$ cat config.mk
export PLATFORM = asap7
export DESIGN_NAME = ulpb_lc_tx_sequencer
export DESIGN_NICKNAME = d
export VERILOG_FILES = /design/src/rtl/ulpb_lc_tx_sequencer.sv
export SDC_FILE = /design/constraint.sdc
export NUM_CORES = 1
export LEC_CHECK = 0
export ABC_CLOCK_PERIOD_IN_PS = 290
export BUFFER_PORTS_ARGS = -buffer_cell BUFx4_ASAP7_75t_R
export CAP_MARGIN = 20
export CORE_UTILIZATION = 60
export CORNER = TC
export CTS_CLUSTER_DIAMETER = 5
export CTS_CLUSTER_SIZE = 12
export DETAILED_ROUTE_END_ITERATION = 6
export PLACE_DENSITY = 0.91
export SLEW_MARGIN = 20
export SYNTH_ARGS = -nofsm -noshare
export SYNTH_HDL_FRONTEND = slang
export SYNTH_SLANG_ARGS = --single-unit
$ cat constraint.sdc
# times in ps, capacitances in fF
create_clock -name CLKIN -period 290 [get_ports CLKIN]
set_input_delay 72.5 -clock CLKIN [delete_from_list [all_inputs] [get_ports CLKIN]]
set_output_delay 72.5 -clock CLKIN [all_outputs]
set_load 0.5 [all_outputs]
$ cat src/rtl/ulpb_lc_tx_sequencer.sv
// Layer-controller transmit sequencer: buffers words in a small FIFO and plays them out over the
// node TX_REQ/TX_ACK handshake as one message. Define ULPB_TX_SEQ_TIMEOUT_EN to add a watchdog.
module ulpb_lc_tx_sequencer #(
    parameter int unsigned DEPTH          = 4,
    parameter int unsigned ADDR_W         = 8,
    parameter int unsigned DATA_W         = 32,
    parameter int unsigned TIMEOUT_CYCLES = 1024
) (
    input  logic                       CLKIN,
    input  logic                       RESETn,
    input  logic                       WR_EN,
    input  logic [DATA_W-1:0]          WR_DATA,
    output logic                       WR_FULL,
    output logic [$clog2(DEPTH):0]     FIFO_LEVEL,
    input  logic [ADDR_W-1:0]          MSG_ADDR,
    input  logic                       MSG_PRIORITY,
    input  logic                       MSG_GO,
    output logic                       MSG_BUSY,
    output logic                       MSG_DONE,
    output logic [1:0]                 MSG_STATUS,
    output logic [ADDR_W-1:0]          TX_ADDR,
    output logic [DATA_W-1:0]          TX_DATA,
    output logic                       TX_REQ,
    output logic                       TX_PEND,
    output logic                       PRIORITY,
    input  logic                       TX_ACK,
    input  logic                       TX_SUCC,
    input  logic                       TX_FAIL,
    output logic                       TX_RESP_ACK
);

    localparam int unsigned PTR_W = $clog2(DEPTH);
    localparam int unsigned LVL_W = PTR_W + 1;

    typedef enum logic [2:0] {
        StIdle,
        StReq,
        StAckLow,
        StAckFlush,
        StResp,
        StRack
    } state_e;

    state_e              state_q;
    logic [DATA_W-1:0]   mem [DEPTH];
    logic [PTR_W-1:0]    rd_ptr_q;
    logic [PTR_W-1:0]    wr_ptr_q;
    logic [LVL_W-1:0]    remaining_q;

    logic                push;
    logic                pop;
    logic                flush;
    logic                go_ok;
    logic                timeout;
    logic [LVL_W-1:0]    eff_level;
    logic [DATA_W-1:0]   head_now;

`ifdef ULPB_TX_SEQ_TIMEOUT_EN
    localparam int unsigned WD_W = (TIMEOUT_CYCLES > 2) ? $clog2(TIMEOUT_CYCLES) : 1;

    state_e              prev_state_q;
    logic [WD_W-1:0]     wd_q;
    logic [WD_W-1:0]     wd_cnt;
    logic                wd_active;

    // The count restarts on the first cycle of any newly entered state.
    always_comb begin
        wd_cnt    = (state_q != prev_state_q) ? '0 : wd_q;
        wd_active = (state_q == StReq) || (state_q == StAckLow) ||
                    (state_q == StAckFlush) || (state_q == StResp);
        timeout   = wd_active && (wd_cnt == WD_W'(TIMEOUT_CYCLES - 1));
    end

    always_ff @(posedge CLKIN or negedge RESETn) begin
        if (!RESETn) begin
            prev_state_q <= StIdle;
            wd_q         <= '0;
        end else begin
            prev_state_q <= state_q;
            wd_q         <= wd_active ? wd_cnt + WD_W'(1) : '0;
        end
    end
`else
    logic unused_timeout_cfg;
    assign unused_timeout_cfg = ^TIMEOUT_CYCLES;
    assign timeout = 1'b0;
`endif

    always_comb begin
        push      = WR_EN && !WR_FULL && (state_q == StIdle);
        eff_level = FIFO_LEVEL + LVL_W'(push);
        go_ok     = (state_q == StIdle) && MSG_GO && (eff_level != '0);
        pop       = (state_q == StReq) && TX_ACK && !TX_FAIL && !timeout;
        flush     = (((state_q == StReq) || (state_q == StAckLow)) && TX_FAIL) || timeout;
        // An empty FIFO with a same-cycle write launches with the word being written.
        head_now  = (FIFO_LEVEL != '0) ? mem[rd_ptr_q] : WR_DATA;
    end

    always_ff @(posedge CLKIN) begin
        if (push) begin
            mem[wr_ptr_q] <= WR_DATA;
        end
    end

    always_ff @(posedge CLKIN or negedge RESETn) begin
        if (!RESETn) begin
            rd_ptr_q   <= '0;
            wr_ptr_q   <= '0;
            FIFO_LEVEL <= '0;
            WR_FULL    <= 1'b0;
        end else begin
            if (push) begin
                wr_ptr_q <= wr_ptr_q + PTR_W'(1);
            end
            if (flush) begin
                rd_ptr_q   <= wr_ptr_q;
                FIFO_LEVEL <= '0;
                WR_FULL    <= 1'b0;
            end else if (push) begin
                FIFO_LEVEL <= FIFO_LEVEL + LVL_W'(1);
                WR_FULL    <= (FIFO_LEVEL == LVL_W'(DEPTH - 1));
            end else if (pop) begin
                rd_ptr_q   <= rd_ptr_q + PTR_W'(1);
                FIFO_LEVEL <= FIFO_LEVEL - LVL_W'(1);
                WR_FULL    <= 1'b0;
            end
        end
    end

    always_ff @(posedge CLKIN or negedge RESETn) begin
        if (!RESETn) begin
            state_q     <= StIdle;
            remaining_q <= '0;
            MSG_BUSY    <= 1'b0;
            MSG_DONE    <= 1'b0;
            MSG_STATUS  <= 2'b00;
            TX_ADDR     <= '0;
            TX_DATA     <= '0;
            TX_REQ      <= 1'b0;
            TX_PEND     <= 1'b0;
            PRIORITY    <= 1'b0;
            TX_RESP_ACK <= 1'b0;
        end else begin
            MSG_DONE <= 1'b0;
            if (timeout) begin
                TX_REQ      <= 1'b0;
                TX_PEND     <= 1'b0;
                remaining_q <= '0;
                MSG_STATUS  <= 2'b11;
                MSG_BUSY    <= 1'b0;
                MSG_DONE    <= 1'b1;
                state_q     <= StIdle;
            end else begin
                case (state_q)
                    StIdle: begin
                        if (go_ok) begin
                            remaining_q <= eff_level;
                            TX_ADDR     <= MSG_ADDR;
                            PRIORITY    <= MSG_PRIORITY;
                            MSG_STATUS  <= 2'b00;
                            MSG_BUSY    <= 1'b1;
                            TX_REQ      <= 1'b1;
                            TX_DATA     <= head_now;
                            TX_PEND     <= (eff_level > LVL_W'(1));
                            state_q     <= StReq;
                        end
                    end
                    StReq: begin
                        if (TX_FAIL) begin
                            TX_REQ      <= 1'b0;
                            TX_PEND     <= 1'b0;
                            remaining_q <= '0;
                            if (TX_ACK) begin
                                state_q <= StAckFlush;
                            end else begin
                                TX_RESP_ACK <= 1'b1;
                                MSG_STATUS  <= 2'b10;
                                state_q     <= StRack;
                            end
                        end else if (TX_ACK) begin
                            TX_REQ      <= 1'b0;
                            remaining_q <= remaining_q - LVL_W'(1);
                            state_q     <= StAckLow;
                        end
                    end
                    StAckLow: begin
                        if (TX_FAIL) begin
                            TX_PEND     <= 1'b0;
                            remaining_q <= '0;
                            if (TX_ACK) begin
                                state_q <= StAckFlush;
                            end else begin
                                TX_RESP_ACK <= 1'b1;
                                MSG_STATUS  <= 2'b10;
                                state_q     <= StRack;
                            end
                        end else if (!TX_ACK) begin
                            if (remaining_q != '0) begin
                                // Head pointer already advanced when this state was entered.
                                TX_REQ  <= 1'b1;
                                TX_DATA <= mem[rd_ptr_q];
                                TX_PEND <= (remaining_q > LVL_W'(1));
                                state_q <= StReq;
                            end else begin
                                state_q <= StResp;
                            end
                        end
                    end
                    StAckFlush: begin
                        if (!TX_ACK) begin
                            TX_RESP_ACK <= 1'b1;
                            MSG_STATUS  <= 2'b10;
                            state_q     <= StRack;
                        end
                    end
                    StResp: begin
                        if (TX_FAIL) begin
                            TX_RESP_ACK <= 1'b1;
                            MSG_STATUS  <= 2'b10;
                            state_q     <= StRack;
                        end else if (TX_SUCC) begin
                            TX_RESP_ACK <= 1'b1;
                            MSG_STATUS  <= 2'b01;
                            state_q     <= StRack;
                        end
                    end
                    StRack: begin
                        if (!TX_SUCC && !TX_FAIL) begin
                            TX_RESP_ACK <= 1'b0;
                            MSG_BUSY    <= 1'b0;
                            MSG_DONE    <= 1'b1;
                            state_q     <= StIdle;
                        end
                    end
                    default: begin
                        state_q <= StIdle;
                    end
                endcase
            end
        end
    end

endmodule

==> qor.csv, run 1 <==
metric,value,unit
floorplan.die.height,17.2,µm
syn2layout_area_growth,16.2,%
worst_pin_slew,200,ps
drc,0,
drt_iter0_markers,235,
drt_first_pass_iters,4,
route.m4.wl,350,µm
critPathSlowestCell,DFFASRHQNx1,
postRouteAntennaNets,0,
antenna_cells,0,
fin_ws,0.594,ps
crit_chain,BUFx3 -> AO32x1 -> OAI21x1 -> AO21x2 -> BUFx3 -> BUFx12f -> AND4x1 -> AO21x2,
cp_max_fo,9,
synth_most_common_cell,NOR2x1,
placementRows,55,
ys_seq_elements,190,
crit_path_start,FIFO_LEVEL[0],
routed_wl,2840,µm
avgSynthCellArea,0.131,µm²
synth_common_cells,"132 x NOR2x1, 130 x INVx1, 128 x DFFHQNx1",
power.density,29800,nW/µm²
die_area,295,µm²
cts_hold_buf,0,
cts_made_buffers,17,
critPathMaxStageDelay,64,ps
clk_pin_slew_worst_paths,20,ps
nNetsFinal,1264,
grt_pass1_vias,9005,
finalCriticalPeriod,289,ps
hold_viol_final,0,
wl_per_cell,2.12,µm
m2_length,955,µm
grt_max_degree,73,
cts_buffer_depth,2,
synth_top_area_share,27.0,%
vdd_drop_max,0.0107,V
finClkSkew,8.03,ps
cts_root_buffer,BUFx4,
critical_path_arrival,356,ps
required,356,ps
min_path_type,input pin to asynchronous set/reset pin,
rsz0062_at_grt,true,
dp_hpwl,1760,µm
fin_crit_sh,99.8,%
async_reset_ff_share,32.6,%
postSynthCellCount,1055,
cts_tree,done,
die_w,17.2,µm
fillers,1037,
drv_cap,0,
syn_area,138,µm²
yosysTopAreaCell,DFFHQNx1,
setup_viol,0,
initial_core_util,61.6,%
pre_cts_ws,-5.20,ps
hold_ws,1.69,ps
synthTopCellsByArea,"DFFHQNx1 27%, DFFASRHQNx1 17%, NOR2x1 8.4%",
fin_cells,1339,
m3_length,1440,µm
clock-sinks,190,
r2r_start,FIFO_LEVEL[0],
clk_latency,88,ps
grt.total_usage,11.2,%
place_inst,1288,
fmax,3460,MHz
fin_setup_tns,0,ps
slew_headroom,37.4,%
num_vias,9896,
path_class,flop to flop,
ys_types,37,
finalPower,4.79,mW
coreArea,225,µm²
place_area,151,µm²
crit_path_start_kind,flop,
yosysSeqAreaShare,44.0,%
gp_congestion,0.548,
drive_gt1_share,34.0,%
io_buffers,99,
htreeDepth,4,
grt_remaining_overflow,0,
status,finished clean,
drv_slew,0,
grt_pass1_wl,4360,µm
via_per_inst,7.39,
synth_ff_type,DFFHQNx1,
crit_path_end_kind,flop,
fin_util,71.6,%
ioPinCount,100,
ys_warn_count,1,
finalInstanceArea,161,µm²
leakagePower,131,nW
final cells by class:
cell class	count	area, µm²	share of cell area [%]
clock buffers	20	4.32	2.69
clock inverters	12	2.00	1.24
inverters	130	5.79	3.60
multi-input cells	654	63.4	39.5
flip-flops and latches	190	60.8	37.9
well taps	110	3.21	2.00
tie cells	62	2.71	1.69
repair buffers	161	18.4	11.5
cells in the final DEF, fill, tap and decap left out, types with 6 or more instances in the layout:
| master | netlist | routed |
|---|---|---|
| OA21x2 | 12 | 12 |
| NOR2x1 | 132 | 132 |
| OR2x2 | 32 | 32 |
| AND2x2 | 18 | 18 |
| BUFx4 | 0 | 98 |
| OAI21x1 | 9 | 9 |
| AND3x1 | 13 | 9 |
| AO21x2 | 71 | 72 |
| INVx1 | 130 | 126 |
| NAND2x1 | 77 | 75 |
| TIEHIx1 | 1 | 62 |
| AO21x1 | 109 | 108 |
| OA211x2 | 72 | 72 |
| BUFx3 | 23 | 29 |
| OR3x1 | 41 | 41 |
| AND4x1 | 37 | 37 |
| BUFx10 | 0 | 21 |
| BUFx6f | 6 | 19 |
| DFFASRHQNx1 | 62 | 62 |
| BUFx4f | 4 | 6 |
| DFFHQNx1 | 128 | 128 |
per-layer routing:
metal	vias up	track usage [%]	share of wire, %
M7	-	0	0
M6	0	0	0
M3	761	23.7	51
M1	3747	-	-
M5	2	2.96	3.3
M4	113	2.65	12
M2	5273	24.9	34
registers in the layout, indices dropped and copies added, names as in the netlist:
register,flops
TX_RESP_ACK,1
MSG_STATUS,2
TX_DATA,32
TX_REQ,1
TX_ADDR,8
mem,128
WR_FULL,1
MSG_DONE,1
MSG_BUSY,1
remaining_q,3
FIFO_LEVEL,3
TX_PEND,1
rd_ptr_q,2
wr_ptr_q,2
state_q,3
PRIORITY,1
timing repair:
item	4_1_cts	5_1_grt
gates cloned	0	5
resized for setup	3	42
pin swaps	0	9
setup buffers	6	8
setup endpoints to repair	4	102
logic make-up (layout without fill, tap and decap cells):
| kind of cell | after synthesis | after routing | synth area share, % |
|---|---|---|---|
| other | 1 | 62 | 0.0316 |
| XOR/XNOR | 3 | 3 | 0.348 |
| flip-flops | 190 | 190 | 44.0 |
| AO/OA/AOI/OAI | 289 | 289 | 21.5 |
| AND/OR/NAND/NOR | 362 | 362 | 23.9 |
| buffers and inverters | 210 | 323 | 10.2 |
final timing paths:
kind / endpoint / cells past startpoint / slack [ps]
max reg2reg: TX_DATA[12] / 8 / 0.6
min: TX_ADDR[2] / 1 / 2
max: TX_DATA[12] / 8 / 0.6
min reg2reg: TX_RESP_ACK / 1 / 58
min in group CLKIN: state_q[1] / 2 / 12
max in group asynchronous: TX_DATA[13] / 1 / 216
worst max-delay path: cells and delay by family (launching register included):
kind | cells | cell delay, ps
AOI/OAI and AO/OA | 4 | 98
DFF | 1 | 64
buffers and inverters | 3 | 71
and+or+nand+nor | 1 | 29
power breakdown:
part | total, mW | switching [mW] | internal, mW | leakage (nW)
logic | 2.39 | 1.03 | 1.35 | 82.5
registers | 1.74 | 0.276 | 1.46 | 40.0
clock network | 0.669 | 0.326 | 0.343 | 8.35
total | 4.79 | 1.64 | 3.16 | 131
Note: power is estimated with default switching activity, not from simulation.
==> inputs of run 2 (changes only) <==
RECOVER_POWER = 50   (was unset)
==> run 2 against run 1 <==
  * Worst hold slack improved by 10 ps
  * Sequential share of layout area barely moved
  * Wire length did not move
  * Global-route usage did not move
  * Worst setup slack did not move
  * Clock skew did not move
  * Combinational power barely moved
  * Via count did not move
  * First-iteration DRC count did not move
  * Core utilization barely moved
  * Total power barely moved
  * Largest power group unchanged
==> qor.csv, run 2 (same netlist as run 1, synthesis figures left out) <==
metric,value,unit,change
clk_pin_slew_worst_paths,20,ps,about the same
cts_buffer_depth,2,,unchanged
routed_wl,2840,µm,unchanged
required,356,ps,about the same
grt_max_degree,73,,unchanged
hold_viol_final,0,,unchanged
status,finished clean,,
cts_made_buffers,17,,unchanged
vdd_drop_max,0.0107,V,about the same
slew_headroom,1.51,%,-36 points
path_class,flop to flop,,
initial_core_util,61.6,%,unchanged
placementRows,55,,unchanged
drt_iter0_markers,235,,unchanged
path_delay_family,compound AO/OA/AOI/OAI gates,,
critPathMaxStageDelay,64,ps,about the same
finalCriticalPeriod,289,ps,unchanged
largest_reg_flops,128,,unchanged
htreeDepth,4,,unchanged
drv_slew,0,,unchanged
clock-sinks,190,,unchanged
min_path_type,input pin to flop,,
coreArea,225,µm²,unchanged
nNetsFinal,1264,,unchanged
worst_pin_slew,315,ps,+115 ps
mostFrequentLayoutCells,"132 x NOR2x1, 128 x DFFHQNx1, 126 x INVx1",,
floorplan.die.height,17.2,µm,unchanged
io_buffers,99,,unchanged
wl_per_cell,2.12,µm,unchanged
crit_path_start_kind,flop,,
clk_latency,88,ps,about the same
grt_pass1_vias,9005,,unchanged
gp_congestion,0.548,,unchanged
grt.total_usage,11.2,%,unchanged
die_area,295,µm²,unchanged
ioPinCount,100,,unchanged
grt_remaining_overflow,0,,unchanged
power.density,29800,nW/µm²,about the same
dp_hpwl,1760,µm,unchanged
drc,0,,unchanged
rsz0062_at_grt,true,,
syn2layout_area_growth,16.2,%,about the same
crit_chain,BUFx3 -> AO32x1 -> OAI21x1 -> AO21x2 -> BUFx3 -> BUFx12f -> AND4x1 -> AO21x2,,
leakagePower,131,nW,about the same
drv_cap,0,,unchanged
cp_max_fo,9,,unchanged
fmax,3460,MHz,unchanged
via_per_inst,7.39,,unchanged
postRouteAntennaNets,0,,unchanged
final_common_cell,NOR2x1,,
cts_root_buffer,BUFx4,,
top_register,mem,,
critical_path_arrival,356,ps,about the same
grt_pass1_wl,4360,µm,unchanged
setup_viol,0,,unchanged
finClkSkew,8.03,ps,unchanged
drt_first_pass_iters,4,,unchanged
num_vias,9896,,unchanged
drive_gt1_share,34.0,%,unchanged
fin_setup_tns,0,ps,unchanged
critPathSlowestCell,DFFASRHQNx1,,
die_w,17.2,µm,unchanged
largestRegisters,"mem x128, TX_DATA x32, TX_ADDR x8",,
fin_crit_sh,99.8,%,unchanged
worst-path-buf-inv,3,,unchanged
crit_path_end_kind,flop,,
antenna_cells,0,,unchanged
cts_tree,done,,
hold_ws,11.9,ps,+10.2 ps
==> run 2: repair_timing <==
action	in CTS	in global routing
hold buffers	0	0
setup endpoints to repair	4	102
cloned	0	5
pin swaps	0	9
gates resized for setup	3	42
setup buffers	6	8
==> run 2: per-layer routing <==
metal	part of all wire (%)	wire length (µm)	global-route usage (%)
M7	0	0	0
M6	0	0	0
M5	3.3	93	2.96
M4	12	350	2.65
M3	51	1440	23.7
M2	34	955	24.9
==> run 2: worst register-to-register path, stage by stage, from the launching register on <==
cell,delay [ps]
DFFASRHQNx1,64
BUFx3,27
AO32x1,34
OAI21x1,12
AO21x2,36
BUFx3,27
BUFx12f,18
AND4x1,33
AO21x2,17
==> run 2: path summary, 6_finish.rpt <==
path,to,cells after the start,slack (ps),startpoint
setup reg to reg,TX_DATA[12],8,0.6,FIFO_LEVEL[0]
hold reg to reg,TX_RESP_ACK,1,58,TX_RESP_ACK
max in group asynchronous,TX_DATA[13],1,170,RESETn
setup / recovery,TX_DATA[12],8,0.6,FIFO_LEVEL[0]
hold / removal,state_q[1],2,12,TX_ACK
min in group asynchronous,TX_ADDR[2],1,32,RESETn
==> run 2: layout make-up <==
class / instances / area (µm²)
Tap cell: 110 / 3.21
Sequential cell: 190 / 60.8
Clock buffer: 20 / 4.32
Timing Repair Buffer: 161 / 18.4
Inverter: 130 / 5.79
Fill cell: 1037 / 63.9
Multi-Input combinational cell: 654 / 63.4
Tie cell: 62 / 2.71
Clock inverter: 12 / 2.00
==> run 2: stage by stage <==
stage	cell area (µm²)	total power [mW]	utilization [%]	setup WS, ps	std cells
5_1_grt	161	4.94	71.6	-4.77	1339
6_report	161	4.79	71.6	0.594	1339
2_1_floorplan	141	3.62	-	18.1	1116
4_1_cts	158	4.71	70.3	0.456	1326
3_3_place_gp	151	3.99	67.3	1.81	1288
3_5_place_dp	151	4.03	67.3	-5.20	1288
==> run 2: power breakdown <==
part | internal, mW | switching [mW]
clock | 0.343 | 0.326
combinational | 1.35 | 1.03
sequential | 1.46 | 0.276
total | 3.16 | 1.64
==> inputs of run 3 (changes only) <==
CELL_PAD_IN_SITES_DETAIL_PLACEMENT = 0   (was unset)
CELL_PAD_IN_SITES_GLOBAL_PLACEMENT = 1   (was unset)
CORE_MARGIN = 2   (was unset)
CORE_UTILIZATION = 48   (was 60)
==> run 3 against run 2 <==
  * Register-to-register slack improved by 2 ps
  * Sequential share of layout area up 0.54 points
  * Flip-flop and latch count did not move
  * Wire length down 2.2%
  * Critical path depth shrank 3
  * Die area up 49%
  * Cell count up 0.45%
  * Largest cell class unchanged
  * Largest power group unchanged
==> qor.csv, run 3 (same netlist as run 1, synthesis figures left out) <==
metric,value,unit,change
status,finished clean,,
power.density,29700,nW/µm²,-0.35%
fin_crit_sh,99.1,%,-0.72 points
gp_congestion,0.540,,-1.4%
r2r_end,mem[1][8],,
clk_pin_slew_worst_paths,17,ps,-3 ps
vdd_drop_max,0.0121,V,+13%
cp_max_fo,32,,+23
fin_util,56.0,%,-16 points
die_w,21.0,µm,+22%
top_register,mem,,
drc,0,,unchanged
via_per_inst,6.97,,-5.7%
routed_wl,2780,µm,-2.2%
grt_pass1_vias,8497,,-5.6%
crit_path_start_kind,flop,,
rsz0062_at_grt,true,,
r2r_start,state_q[0],,
syn2layout_area_growth,14.5,%,
clk_latency,86,ps,-3 ps
nNetsFinal,1256,,-0.63%
mostFrequentLayoutCells,"132 x NOR2x1, 128 x DFFHQNx1, 127 x INVx1",,
dp_hpwl,1810,µm,+3.0%
drv_slew,0,,unchanged
fin_setup_tns,0,ps,unchanged
leakagePower,126,nW,-3.8%
worst_pin_slew,306,ps,-9.43 ps
m2_length,1080,µm,+13%
placementRows,62,,+13%
fin_cells,1345,,+0.45%
required,369,ps,+12 ps
htreeDepth,4,,unchanged
clock-sinks,190,,unchanged
grt_max_degree,77,,+5.5%
finalCriticalPeriod,287,ps,-2.07 ps
r2r_slack,3,ps,+2 ps
cts_made_buffers,17,,unchanged
antenna_cells,0,,unchanged
coreArea,283,µm²,+26%
hold_end,state_q[1],,
cts_buffer_depth,2,,unchanged
fin_ws,2.67,ps,+2.07 ps
drive_gt1_share,32.9,%,-1.1 points
place_inst,1298,,+0.78%
finClkSkew,5.71,ps,-2.32 ps
floorplan.die.height,21.0,µm,+22%
drt_first_pass_iters,4,,unchanged
hold_ws,15.8,ps,+3.91 ps
postRouteAntennaNets,0,,unchanged
final_common_cell,NOR2x1,,
grt.total_usage,7.69,%,-3.5 points
min_path_type,input pin to flop,,
die_area,440,µm²,+49%
slew_headroom,4.46,%,+2.9 points
hp-start,TX_ACK,,
setup_viol,0,,unchanged
cts_root_buffer,BUFx4,,
crit_path_end_kind,flop,,
wl_per_cell,2.07,µm,-2.7%
ioPinCount,100,,unchanged
drv_cap,0,,unchanged
cts_tree,done,,
worstRegToRegCells,5,,-3
fmax,3480,MHz,+0.72%
grt_remaining_overflow,0,,unchanged
io_buffers,99,,unchanged
path_class,flop to flop,,
drt_iter0_markers,250,,+6.4%
hold_viol_final,0,,unchanged
num_vias,9369,,-5.3%
worst_hold_path.num_cells,2,,unchanged
largest_reg_flops,128,,unchanged
initial_core_util,48.9,%,-13 points
grt_pass1_wl,4360,µm,about the same
pre_cts_ws,-4.15,ps,+1.05 ps
route.m4.wl,250,µm,-29%
largestRegisters,"mem x128, TX_DATA x32, TX_ADDR x8",,
m3_length,1330,µm,-7.9%
critical_path_arrival,366,ps,+10 ps
run 3: worst max-delay path by stage:
stage,cells after the start,from,end
after floorplan,6,state_q[0],remaining_q[2]
after global placement,6,WR_EN,remaining_q[2]
after detailed placement,7,WR_EN,TX_DATA[4]
after CTS,3,FIFO_LEVEL[0],FIFO_LEVEL[0]
after global routing,7,FIFO_LEVEL[0],TX_DATA[9]
final,5,state_q[0],mem[1][8]
run 3: power breakdown:
group	total [mW]	switching [mW]	internal [mW]
logic	2.33	1.00	1.32
clock network	0.654	0.274	0.380
registers	1.73	0.265	1.46
total	4.71	1.54	3.17
run 3: worst max-delay path, cell delays in order, from the launching register on:
cell and delay, ps:
DFFASRHQNx1 75, AND5x2 63, AND3x1 40, BUFx6f 32, NOR2x1 20, AO21x2 27
run 3: area by class of cell:
| cell class | instances | area (µm²) |
|---|---|---|
| Clock buffer | 29 | 5.41 |
| Multi-Input combinational cell | 654 | 63.1 |
| Sequential cell | 190 | 60.8 |
| Tie cell | 62 | 2.71 |
| Tap cell | 124 | 3.62 |
| Clock inverter | 3 | 0.190 |
| Inverter | 130 | 5.79 |
| Timing Repair Buffer | 153 | 16.7 |
| Fill cell | 1396 | 125 |
run 3: per-layer routing:
layer	GRT usage (%)	share of wire, %
M2	17.6	39
M3	15.2	48
M4	2.22	9.0
M5	2.54	4.4
M6	0	0
M7	0	0
run 3: through the flow:
step | cell area, µm² | power, mW
CTS | 158 | 4.70
global placement | 151 | 4.01
floorplan | 141 | 3.62
finish | 158 | 4.71
detailed placement | 151 | 4.03
global route | 158 | 4.89
run 3: repair_timing:
item / 4_1_cts / 5_1_grt
setup endpoints to repair: 5 / 23
hold buffers: 0 / 0
cloned: 0 / 1
pin swaps: 0 / 3
setup buffers: 7 / 7
resized for setup: 4 / 7
